[src/rtl/ml_if_buffer.sv]
`default_nettype none
// ============================================================================
// Module   : ml_if_buffer
// Purpose  : Input-feature staging buffer between the activation SRAM and the
//            PE array. A load request bursts DEPTH words from SRAM into a local
//            FIFO. A drain request then streams them, one word per cycle, to
//            the PE input register files.
// Ports    : clk, rst            - clock, synchronous active-high reset
//            i_if_fifo_ctrl[1:0] - [0] load request, [1] drain request (level)
//            o_if_fifo_resp[1:0] - [0] buffer full / load done, [1] drain done
//            i_base_addr         - SRAM start address, sampled on load start
//            o_sram_rd_en/addr   - SRAM read strobe and word address
//            i_sram_rd_data      - SRAM read data, valid 1 cycle after strobe
//            o_pe_if_data/valid  - registered word to PE RF, with qualifier
//            o_pe_if_idx         - PE row index of o_pe_if_data
//            o_count             - words currently held
//            o_err/o_err_code    - only when IF_BUF_ERR_CHK_EN is defined
// Config   : IF_BUF_ERR_CHK_EN - adds sticky protocol-error reporting
// Revision : 1.0 - initial release
// ============================================================================
module ml_if_buffer #(
  parameter int DATA_W = 16,
  parameter int DEPTH  = 15,
  parameter int ADDR_W = 10,
  parameter int IDX_W  = 4
) (
  input  logic              clk,
  input  logic              rst,
  input  logic [1:0]        i_if_fifo_ctrl,
  output logic [1:0]        o_if_fifo_resp,
  input  logic [ADDR_W-1:0] i_base_addr,
  output logic              o_sram_rd_en,
  output logic [ADDR_W-1:0] o_sram_rd_addr,
  input  logic [DATA_W-1:0] i_sram_rd_data,
  output logic [DATA_W-1:0] o_pe_if_data,
  output logic              o_pe_if_valid,
  output logic [IDX_W-1:0]  o_pe_if_idx,
  output logic [IDX_W:0]    o_count
`ifdef IF_BUF_ERR_CHK_EN
  ,
  output logic              o_err,
  output logic [1:0]        o_err_code
`endif
);

  localparam logic [IDX_W-1:0] c_LAST    = IDX_W'(DEPTH - 1);
  localparam logic [IDX_W-1:0] c_ONE_IDX = IDX_W'(1);
  localparam logic [IDX_W:0]   c_ONE_CNT = (IDX_W+1)'(1);

  typedef enum logic [2:0] {
    S_IDLE  = 3'd0,
    S_LOAD  = 3'd1,
    S_LWAIT = 3'd2,
    S_FULL  = 3'd3,
    S_DRAIN = 3'd4
  } state_t;

  state_t              r_state;
  logic [ADDR_W-1:0]   r_base;
  logic [IDX_W-1:0]    r_iss;       // next burst index to issue in LOAD
  logic                r_wr_pend;   // a strobe was issued last cycle
  logic [IDX_W-1:0]    r_wr_ptr;
  logic [IDX_W-1:0]    r_rd_ptr;
  logic [IDX_W:0]      r_count;
  logic [IDX_W-1:0]    r_out_idx;   // row index of the next word to drain
  logic                r_full;
  logic                r_done;
  logic [DATA_W-1:0]   r_data;
  logic                r_valid;
  logic [IDX_W-1:0]    r_idx;
  logic [DATA_W-1:0]   r_mem [DEPTH];

  logic                w_load_start;
  logic                w_pop;

  // The first strobe goes out in the same cycle the load request is seen,
  // so the IDLE-cycle address comes straight from i_base_addr.
  assign w_load_start   = (r_state == S_IDLE) && i_if_fifo_ctrl[0];
  assign w_pop          = ((r_state == S_FULL) || (r_state == S_DRAIN)) && i_if_fifo_ctrl[1];

  assign o_sram_rd_en   = !rst && (w_load_start || (r_state == S_LOAD));
  assign o_sram_rd_addr = !o_sram_rd_en ? '0 :
                          (w_load_start ? i_base_addr : r_base + ADDR_W'(r_iss));

  assign o_if_fifo_resp = {r_done, r_full};
  assign o_pe_if_data   = r_data;
  assign o_pe_if_valid  = r_valid;
  assign o_pe_if_idx    = r_idx;
  assign o_count        = r_count;

  // Storage carries no reset; r_count and the pointers define what is valid.
  always_ff @(posedge clk) begin
    if (!rst && r_wr_pend) begin
      r_mem[r_wr_ptr] <= i_sram_rd_data;
    end
  end

  always_ff @(posedge clk) begin
    if (rst) begin
      r_state   <= S_IDLE;
      r_base    <= '0;
      r_iss     <= '0;
      r_wr_pend <= 1'b0;
      r_wr_ptr  <= '0;
      r_rd_ptr  <= '0;
      r_count   <= '0;
      r_out_idx <= '0;
      r_full    <= 1'b0;
      r_done    <= 1'b0;
      r_data    <= '0;
      r_valid   <= 1'b0;
      r_idx     <= '0;
    end else begin
      r_valid   <= 1'b0;
      r_wr_pend <= o_sram_rd_en;

      // Read data lands one cycle after each strobe; load and drain never
      // overlap, so a write and a pop cannot occur in the same cycle.
      if (r_wr_pend) begin
        r_wr_ptr <= (r_wr_ptr == c_LAST) ? '0 : r_wr_ptr + c_ONE_IDX;
        r_count  <= r_count + c_ONE_CNT;
      end else if (w_pop) begin
        r_count  <= r_count - c_ONE_CNT;
      end

      if (w_pop) begin
        r_data   <= r_mem[r_rd_ptr];
        r_valid  <= 1'b1;
        r_idx    <= r_out_idx;
        r_rd_ptr <= (r_rd_ptr == c_LAST) ? '0 : r_rd_ptr + c_ONE_IDX;
        r_full   <= 1'b0;
      end

      case (r_state)
        S_IDLE: begin
          if (i_if_fifo_ctrl[0]) begin
            r_base  <= i_base_addr;
            r_iss   <= c_ONE_IDX;
            r_done  <= 1'b0;
            r_state <= S_LOAD;
          end
        end
        S_LOAD: begin
          if (r_iss == c_LAST) begin
            r_state <= S_LWAIT;
          end else begin
            r_iss <= r_iss + c_ONE_IDX;
          end
        end
        S_LWAIT: begin
          r_full  <= 1'b1;
          r_state <= S_FULL;
        end
        S_FULL, S_DRAIN: begin
          if (w_pop) begin
            if (r_out_idx == c_LAST) begin
              r_out_idx <= '0;
              r_done    <= 1'b1;
              r_state   <= S_IDLE;
            end else begin
              r_out_idx <= r_out_idx + c_ONE_IDX;
              r_state   <= S_DRAIN;
            end
          end
        end
        default: r_state <= S_IDLE;
      endcase
    end
  end

`ifdef IF_BUF_ERR_CHK_EN
  logic       r_err;
  logic [1:0] r_err_code;
  logic       w_err_drain_empty;
  logic       w_err_load_busy;

  // Drain with nothing held, or load while the buffer still holds a burst.
  assign w_err_drain_empty = (r_state == S_IDLE) && (i_if_fifo_ctrl == 2'b10) && (r_count == '0);
  assign w_err_load_busy   = ((r_state == S_FULL) || (r_state == S_DRAIN)) && i_if_fifo_ctrl[0];

  always_ff @(posedge clk) begin
    if (rst) begin
      r_err      <= 1'b0;
      r_err_code <= 2'b00;
    end else if (!r_err) begin
      if (w_err_drain_empty) begin
        r_err      <= 1'b1;
        r_err_code <= 2'b01;
      end else if (w_err_load_busy) begin
        r_err      <= 1'b1;
        r_err_code <= 2'b10;
      end
    end
  end

  assign o_err      = r_err;
  assign o_err_code = r_err_code;
`endif

endmodule
`default_nettype wire

[config.mk]
export PLATFORM = ihp-sg13g2
export DESIGN_NAME = ml_if_buffer
export DESIGN_NICKNAME = d
export VERILOG_FILES = /design/src/rtl/ml_if_buffer.sv
export SDC_FILE = /design/constraint.sdc
export NUM_CORES = 1
export LEC_CHECK = 0
export ABC_AREA = 1
export BUFFER_PORTS_ARGS = -buffer_cell sg13g2_buf_2
export CAP_MARGIN = 5
export CORE_UTILIZATION = 60
export DETAILED_ROUTE_END_ITERATION = 7
export PLACE_DENSITY = 0.88
export SYNTH_ARGS = -nofsm -noshare
export SYNTH_HDL_FRONTEND = slang
export SYNTH_SLANG_ARGS = --single-unit
[constraint.sdc]
create_clock -name clk -period 3.3 [get_ports clk]
set_input_delay 0.33 -clock clk [delete_from_list [all_inputs] [get_ports clk]]
set_output_delay 0.33 -clock clk [all_outputs]
set_load 0.02 [all_outputs]
==> results.json, run 1 <==
{
  "path_cells": "nand2b_2, nor2_1, nand2_1, buf_1, nand2b_1, o21ai_1, nand2_1, nand2_1, nor2_1, buf_2",
  "detail_route.vias_per_cell": 6.18,
  "mostFrequentLayoutCells": "o21ai_1, nand2_1, dfrbpq_1, tiehi, buf_1",
  "grt_pass1_wl_mm": 84.9,
  "ctsLongestPathBuffers": 3,
  "pwr_density_cell_nw_per_um2": 336,
  "grt_util_all_layers_pct": 12.1,
  "setup_slack_reg_to_reg_ns": 1.46,
  "ys_ff_latch": 298,
  "design.portCount": 69,
  "ant_diodes": 0,
  "setup_repair_after_global_routing_missed_its_margin": "false",
  "final_antenna_net_count": 0,
  "grt_start_max_net_pins": 9,
  "worst_r2r_endpoint": "o_pe_if_data[6]",
  "post-route-drc-count": 0,
  "area.growth.synth_to_final_pct": 18.2,
  "clkSlewWorstSetupHoldPaths_ns": 0.02,
  "total_number_of_tap_cells": 0,
  "type_of_element_capturing_the_critical_path": "output port",
  "power.ir.vdd_worst_mv": 8.66,
  "cp.required_ns": 2.97,
  "tritoncts": "done",
  "power.leakage_uw": 0.924,
  "final_common_cell": "o21ai_1",
  "timing_hold_violations_final": 0,
  "cp.arrival_ns": 1.60,
  "endpoint": "o_sram_rd_addr[5]",
  "timing_worst_setup_path_type": "flop to output port",
  "fillCellCount": 1848,
  "timing.fmax_mhz": 518,
  "drive_above_1_share_pct": 7.92,
  "place.detailed.hpwl_mm": 40.4,
  "skew_ns": 0.0121,
  "firstDrtPassIters": 5,
  "slowest_stage_cell_on_the_critical_path": "nand2_1",
  "max_cap_viol_count": 0,
  "clk_latency_ns": 0.31,
  "timing.critical_path.slowest_cell_delay_ns": 0.23,
  "routed_wl_per_cell_um": 26.8,
  "cell_area_synth_um2": 26000,
  "gp_routability_congestion": 0.467,
  "crit_path_max_fanout": 8,
  "final_critical_path_required_period_ns": 1.93,
  "placement.io_buffers": 68,
  "fp.dieW_um": 243,
  "crit_start": "r_state[1]",
  "design.die.area_um2": 59100,
  "via_count": 12700,
  "syn-instance-count": 1606,
  "drt-initial-drc-count": 972,
  "clock-sinks": 298,
  "timing.critical_path.buf_inv": 2,
  "relSlewSlack_pct": 83.5,
  "worstHoldPathType": "input pin to flop",
  "worst_r2r_startpoint": "r_rd_ptr[0]",
  "post_route_setup_tns_ns": 0,
  "crit_top_cell": "nand2_1",
  "drv_fanout": 0,
  "htreeDepth": 3,
  "hold_buffers": 0,
  "grt_pass1_vias": 12200,
  "cts_root_buffer": "buf_8",
  "die_height_um": 243,
  "globalRoute.totalOverflow": 0,
  "post_cts.repair.setup_buffers": 0,
  "synthesis.yosys.warnings": 1,
  "synth-seq-area-share_pct": 56.2,
  "worstMarginPinSlew_ns": 0.414,
  "finalCritPeriodShare_pct": 58.5,
  "layout.cell_area.non_filler_um2": 30700,
  "cts_resized": 0,
  "finalSetupViolCount": 0,
  "worst-r2r-cell-count": 9,
  "start_kind": "flop",
  "post_dp_cell_area_um2": 28600,
  "layout.nets": 2086,
  "final-max-slew-violation-count": 0,
  "floorplan.core_area_um2": 42400,
  "area.sequential_um2": 14600,
  "floorplan.initialDensity_pct": 61.3,
  "grt_antenna_before_repair": 0,
  "placement_rows": 54,
  "syn_avg_cell_area_um2": 16.2,
  "outcome": "completed",
  "critical_path_depth": 10,
  "critPathTopFamily": "simple AND/OR/NAND/NOR gates",
  "synth_cell_type_count": 34,
  "number_of_buffers_added_by_the_clock_tree_synthesis_step": 47,
  "multi_input_comb_area_um2": 9690,
  "routed_wl_mm": 55.1
}
metal layers:
metal	vias to the layer above	track usage (%)	wire length (µm)
Metal2	5832	30.9	27500
Metal5	-	0	21
Metal4	8	0.465	4050
Metal1	6224	-	-
Metal3	648	18.5	23500
flip-flops by register name, summed over array words and instances (netlist names):
| signal | count |
|---|---|
| o_count | 5 |
| r_state | 3 |
| r_wr_pend | 1 |
| r_wr_ptr | 4 |
| r_out_idx | 4 |
| o_pe_if_data | 16 |
| r_full | 1 |
| r_base | 10 |
| r_rd_ptr | 4 |
| r_done | 1 |
| r_iss | 4 |
| o_pe_if_idx | 4 |
| r_mem | 240 |
| o_pe_if_valid | 1 |
per-stage QoR:
stage	utilization, %	hold WS, ns	cells	power [µW]	setup WS, ns
global placement	67.5	0.273	2007	7170	1.62
floorplan	-	0.265	1903	6790	1.93
global route	72.4	0.217	2057	10600	1.20
finish	72.4	0.237	2057	10300	1.37
detailed placement	67.5	0.279	2007	7250	1.56
CTS	72.4	0.213	2057	10300	1.37
cell type report:
class / count / area share (%)
clock buffer: 50 / 6.75
inverter: 71 / 1.33
multi-input combinational: 1111 / 31.5
sequential: 298 / 47.5
tie: 298 / 7.04
timing repair buffer: 229 / 5.81
cell usage after synthesis (all sizes together):
library cell	n	share of area, %
a21o	2	0.098
a21oi	121	4.2
a221oi	8	0.45
a22oi	18	0.75
and2	5	0.17
and3	1	0.049
buf	125	4.9
dfrbpq	298	56
inv	71	1.6
nand2	335	9.7
nand2b	91	3.2
nand3	88	3.1
nand3b	2	0.098
nand4	5	0.21
nor2	52	1.5
nor2b	23	0.82
nor3	24	1.0
nor4	5	0.21
o21ai	323	11
or2	1	0.035
tiehi	1	0.028
xnor2	3	0.17
xor2	4	0.22
worst min path at each step:
| stage | startpoint | to | slack, ns | depth (start not counted) |
|---|---|---|---|---|
| floorplan | r_mem[13][1] | r_mem[13][1] | 0.27 | 2 |
| global placement | o_pe_if_idx[1] | o_pe_if_idx[1] | 0.27 | 2 |
| detailed placement | r_mem[11][2] | r_mem[11][2] | 0.28 | 2 |
| CTS | i_base_addr[3] | r_base[3] | 0.21 | 3 |
| global route | i_base_addr[3] | r_base[3] | 0.22 | 3 |
| finish | i_base_addr[3] | r_base[3] | 0.24 | 3 |
logic make-up (layout without fill, tap and decap cells):
family,after synthesis,after routing,share of synthesized area (%)
other cells,1,298,0.0279
xor+xnor,7,7,0.391
buf+inv,196,350,6.53
simple gates,632,632,20.1
flops,298,298,56.2
compound gates,472,472,16.8
worst reg2reg max path, stage delays in order, from the launching register on:
cell and delay (ns):
dfrbpq_1 0.23, buf_1 0.15, nor2_1 0.35, buf_1 0.26, buf_1 0.24, a21o_1 0.17
nor3_1 0.05, nor3_1 0.12, nor2b_1 0.07, a21oi_1 0.06
power by group:
group          switching [µW]  internal (µW)
Clock                    1060           2000
Sequential                198           5500
Combinational            1020            557
No activity file was read; power rests on OpenSTA's default activity.
==> run 2, diff against run 1 <==
ABC_AREA = 0   (was 1)
clock period = 1.9 ns   (was 3.3 ns; I/O delays follow)
==> results.json, run 2 <==
{
  "outcome": "completed",
  "firstDrtPassIters": 4,
  "via_count": 9522,
  "fillCellCount": 1686,
  "path_cells": "a22oi_1, or4_1, a21oi_1, mux2_1, nor4_1, buf_2",
  "power.leakage_uw": 0.953,
  "number_of_buffers_added_by_the_clock_tree_synthesis_step": 47,
  "stdcell_count": 1546,
  "finalHoldWorstSlack_ns": 0.0708,
  "finalSetupViolCount": 0,
  "layout.nets": 1575,
  "type_of_element_capturing_the_critical_path": "output port",
  "registers.top_by_ff_count": "r_mem",
  "setup_slack_ns": 0.128,
  "pwr_density_cell_nw_per_um2": 491,
  "syn_avg_cell_area_um2": 23.1,
  "grt_util_all_layers_pct": 10.1,
  "area.sequential_um2": 14600,
  "final_critical_path_required_period_ns": 1.77,
  "drt-initial-drc-count": 525,
  "post-place-ws_ns": 0.203,
  "setup_repair_after_global_routing_missed_its_margin": "false",
  "relSlewSlack_pct": 70.5,
  "fp.dieW_um": 244,
  "ys.flop_type": "dfrbpq_1",
  "tritoncts": "done",
  "cp.arrival_ns": 1.58,
  "power.ir.vdd_worst_mv": 5.70,
  "placed_cells_incl_taps": 1495,
  "floorplan.core_area_um2": 42500,
  "timing.fmax_mhz": 564,
  "cp.required_ns": 1.71,
  "grt_pass1_wl_mm": 70.4,
  "clock-sinks": 298,
  "max_cap_viol_count": 0,
  "yosys.cell_count.top_type": "dfrbpq_1",
  "clk_latency_ns": 0.31,
  "final_antenna_net_count": 0,
  "syn-instance-count": 1133,
  "synth-seq-area-share_pct": 55.8,
  "crit_path_max_fanout": 7,
  "ys_ff_latch": 298,
  "detail_route.vias_per_cell": 6.16,
  "synth.area.top_cells": "dfrbpq_1, mux2_1, mux4_1",
  "gp_routability_congestion": 0.455,
  "routed_wl_per_cell_um": 29.3,
  "grt_start_max_net_pins": 9,
  "worstMarginPinSlew_ns": 0.739,
  "critPathTopFamily": "simple AND/OR/NAND/NOR gates",
  "timing.critical_path.buf_inv": 1,
  "timing_hold_violations_final": 0,
  "drive_above_1_share_pct": 8.99,
  "synthesis.yosys.warnings": 1,
  "skew_ns": 0.00730,
  "place.detailed.hpwl_mm": 33.8,
  "final-max-slew-violation-count": 0,
  "floorplan.initialDensity_pct": 61.5,
  "netlist.area_leader.share_pct": 55.8,
  "htreeDepth": 3,
  "multi_input_comb_area_um2": 10200,
  "total_number_of_tap_cells": 0,
  "ctsLongestPathBuffers": 3,
  "ant_diodes": 0,
  "synth_cell_type_count": 34,
  "post-synth-top-area-cell": "dfrbpq_1",
  "post-route-drc-count": 0,
  "setup_slack_reg_to_reg_ns": 0.26,
  "grt_antenna_before_repair": 0,
  "timing.critical_path.slowest_cell_delay_ns": 0.27,
  "design.portCount": 69,
  "routed_wl_mm": 45.4,
  "area.growth.synth_to_final_pct": 17.7,
  "clkSlewWorstSetupHoldPaths_ns": 0.03,
  "timing_worst_setup_path_type": "flop to output port",
  "slowest_stage_cell_on_the_critical_path": "or4_1",
  "largest_reg_flops": 240,
  "placement.io_buffers": 68,
  "cts_root_buffer": "buf_8",
  "worstHoldPathType": "input pin to flop",
  "die_height_um": 244,
  "start_kind": "flop",
  "post_synth_most_frequent_cells": "dfrbpq_1, mux2_1, nand2_1, buf_1, a21oi_1",
  "drv_fanout": 0,
  "placement_rows": 54,
  "post_route_setup_tns_ns": 0,
  "design.die.area_um2": 59500,
  "finalCritPeriodShare_pct": 93.3,
  "cell_area_synth_um2": 26200,
  "globalRoute.totalOverflow": 0,
  "grt_pass1_vias": 9947,
  "mostFrequentLayoutCells": "dfrbpq_1, tiehi, mux2_1"
}
[run 2: cell count changes in the layout (fill, tap and decap cells not counted), moves of 11 or more]
cell | previous run | this run
a221oi_1 | 8 | 25
nand2b_1 | 90 | 16
buf_1 | 161 | 116
a22oi_1 | 18 | 7
nor2_1 | 50 | 29
mux2_1 | 0 | 282
o21ai_1 | 323 | 27
nand2_1 | 311 | 73
inv_1 | 62 | 28
a21oi_1 | 120 | 62
mux4_1 | 0 | 48
nand3_1 | 88 | 16
nand2_2 | 24 | 1
buf_2 | 68 | 79
[run 2: worst paths after layout]
check | start | end | cells past startpoint
worst min-delay path | i_base_addr[8] | r_base[8] | 3
worst min register to register | o_pe_if_idx[1] | o_pe_if_idx[1] | 2
worst max register to register | r_wr_ptr[3] | r_mem[11][10] | 4
worst max-delay path | r_iss[0] | o_sram_rd_addr[9] | 6
[run 2: cells by family (layout without fill, tap and decap cells)]
family	count (synthesis)	in the layout	share of synthesized area, %
other cells	1	298	0.0277
compound gates	125	125	4.96
buf+inv	161	277	5.28
xor+xnor	11	11	0.610
flops	298	298	55.8
simple gates	207	207	6.80
mux	330	330	26.5
[run 2: cell type report]
| type | count | area share [%] |
|---|---|---|
| Sequential cell | 298 | 47.4 |
| Clock buffer | 50 | 6.73 |
| Timing Repair Buffer | 198 | 5.26 |
| Tie cell | 298 | 7.02 |
| Multi-Input combinational cell | 673 | 33.1 |
| Inverter | 29 | 0.554 |
[run 2: through the flow]
step	instance area (µm²)	utilization (%)	power (µW)
after floorplan	28300	-	9700
after global placement	28700	67.5	9860
after detailed placement	28700	67.5	9900
after CTS	30800	72.4	15100
after global routing	30800	72.5	15500
final	30800	72.5	15100
[run 2: what timing repair did]
item / in CTS / in global routing
setup endpoints to repair: 0 / 3
hold buffers: 0 / 0
setup buffers: 0 / 1
gates resized for setup: 0 / 4
[run 2: layer usage]
metal / global-route usage, % / wire [µm] / share of wire (%)
Metal5: 0 / 13 / 0.029
Metal2: 25.5 / 24000 / 53
Metal3: 15.7 / 19900 / 44
Metal4: 0.161 / 1430 / 3.2
[run 2: worst register-to-register path: cells and delay by family (launching register included)]
kind | cells | stage delay, ns
mux | 1 | 0.20
buf+inv | 2 | 0.43
flops | 1 | 0.25
simple gates | 1 | 0.63
[run 2: where the power goes]
| group | switching, µW | internal, µW | total, µW |
|---|---|---|---|
| Clock | 1790 | 3470 | 5260 |
| Combinational | 361 | 404 | 766 |
| Sequential | 131 | 8950 | 9090 |
| Total | 2290 | 12800 | 15100 |
==> run 3, diff against run 2 <==
==> constraint.sdc (replaced) <==
create_clock -name clk -period 1.9 [get_ports clk]
set_input_delay 0.38 -clock clk [delete_from_list [all_inputs] [get_ports clk]]
set_output_delay 0.38 -clock clk [all_outputs]
set_load 0.02 [all_outputs]
==> results.json, run 3 (synthesis gave the netlist of run 2 again) <==
{
  "type_of_element_capturing_the_critical_path": "output port",
  "worstMarginPinSlew_ns": 0.398,
  "final_antenna_net_count": 0,
  "outcome": "completed",
  "firstDrtPassIters": 5,
  "start_kind": "flop",
  "area.sequential_um2": 14600,
  "placement_rows": 54,
  "post_dp_cell_area_um2": 28800,
  "routed_wl_per_cell_um": 29.9,
  "timing_worst_setup_path_type": "flop to output port",
  "largest_reg_flops": 240,
  "drive_above_1_share_pct": 10.8,
  "worst_hold_path.num_cells": 2,
  "globalRoute.totalOverflow": 0,
  "fp.dieW_um": 244,
  "timing.fmax_mhz": 550,
  "cp.arrival_ns": 1.44,
  "routed_wl_mm": 46.4,
  "worstHoldPathType": "input pin to flop",
  "htreeDepth": 3,
  "whs_endpoint": "r_wr_ptr[1]",
  "final-max-slew-violation-count": 0,
  "setup_slack_reg_to_reg_ns": 0.26,
  "cp.required_ns": 1.52,
  "power.ir.vdd_worst_mv": 9.18,
  "grt_antenna_before_repair": 0,
  "design.die.area_um2": 59500,
  "max_cap_viol_count": 0,
  "relSlewSlack_pct": 84.1,
  "grt_pass1_wl_mm": 71.1,
  "design.portCount": 69,
  "layout.nets": 1583,
  "place.detailed.hpwl_mm": 34.4,
  "post-place-ws_ns": 0.200,
  "path_cells": "o21ai_1, or4_1, buf_1, a21oi_1, mux2_1, o21ai_1, buf_2",
  "pwr_density_cell_nw_per_um2": 488,
  "number_of_buffers_added_by_the_clock_tree_synthesis_step": 47,
  "ctsLongestPathBuffers": 3,
  "drt-initial-drc-count": 611,
  "final_critical_path_required_period_ns": 1.82,
  "final_common_cell": "tiehi",
  "hold_buffers": 0,
  "grt_start_max_net_pins": 9,
  "crit_path_max_fanout": 8,
  "clock-sinks": 298,
  "mostFrequentLayoutCells": "tiehi, dfrbpq_1, mux2_1",
  "setup_slack_ns": 0.0832,
  "gp_routability_congestion": 0.465,
  "registers.top_by_ff_count": "r_mem",
  "layout.cell_area.non_filler_um2": 31000,
  "clkSlewWorstSetupHoldPaths_ns": 0.03,
  "grt_util_all_layers_pct": 10.2,
  "die_height_um": 244,
  "worst-r2r-cell-count": 5,
  "total_number_of_tap_cells": 0,
  "clk_latency_ns": 0.31,
  "crit_top_cell": "o21ai_1",
  "post_route_setup_tns_ns": 0,
  "detail_route.vias_per_cell": 6.13,
  "floorplan.core_area_um2": 42500,
  "post-route-drc-count": 0,
  "worst_r2r_startpoint": "r_wr_pend",
  "area.growth.synth_to_final_pct": 18.5,
  "via_count": 9524,
  "timing.critical_path.buf_inv": 2,
  "power.leakage_uw": 0.953,
  "timing.critical_path.slowest_cell_delay_ns": 0.25,
  "finalCritPeriodShare_pct": 95.6,
  "hold_path_startpoint": "rst",
  "finalSetupViolCount": 0,
  "timing_hold_violations_final": 0,
  "skew_ns": 0.00590,
  "floorplan.initialDensity_pct": 61.5,
  "fillCellCount": 1617,
  "grt_pass1_vias": 9907,
  "tritoncts": "done",
  "drv_fanout": 0,
  "critPathTopFamily": "simple AND/OR/NAND/NOR gates",
  "multi_input_comb_area_um2": 10200,
  "worst_r2r_endpoint": "r_mem[4][15]",
  "slowest_stage_cell_on_the_critical_path": "or4_1",
  "ant_diodes": 0,
  "placement.io_buffers": 68,
  "cts_root_buffer": "buf_8"
}
-- run 3: changes by cell type in the layout (fill, tap and decap cells not counted), moves of 3 or more --
cell	delta
buf_2	+9
buf_4	+6
dfrbpq_2	+7
buf_1	-10
dfrbpq_1	-7
buf_8	+3
-- run 3: cell type report --
type	instances	area share [%]
timing repair buffer	206	5.76
inverter	29	0.550
clock buffer	50	6.68
tie	298	6.97
multi-input combinational	673	32.9
sequential	298	47.1
-- run 3: repair_timing --
action	CTS	global route
cloned	0	0
endpoints found under the setup margin	4	7
setup buffers	1	7
pin swaps	2	5
gates resized for setup	13	10
-- run 3: worst max path at each step --
stage	startpoint	endpoint	slack, ns	depth (start not counted)
after floorplan	r_iss[0]	o_sram_rd_addr[9]	0.23	7
after global placement	i_if_fifo_ctrl[0]	o_sram_rd_addr[6]	0.21	10
after detailed placement	i_if_fifo_ctrl[0]	o_sram_rd_addr[6]	0.20	10
after CTS	r_base[3]	o_sram_rd_addr[9]	0.006	6
after global routing	r_base[1]	o_sram_rd_addr[6]	-0.01	7
final	r_base[3]	o_sram_rd_addr[6]	0.08	7
-- run 3: layer usage --
layer	global-route usage, %	vias to the layer above	wire, µm
Metal1	-	4849	-
Metal2	25.8	4414	24600
Metal3	15.9	257	20400
Metal4	0.169	4	1440
Metal5	0	-	27
-- run 3: metrics by stage --
stage	cells	power (µW)	hold WS, ns	utilization, %
after global routing	1554	15500	0.249	72.9
after CTS	1547	15100	0.249	72.7
after detailed placement	1496	9910	0.292	67.7
after global placement	1496	9860	0.285	67.7
after floorplan	1430	9700	0.262	-
final	1554	15100	0.272	72.9
-- run 3: power breakdown --
group          internal [µW]  total (µW)  switching (µW)
clock network           3470        5250            1780
logic                    410         778             368
registers               8960        9090             135
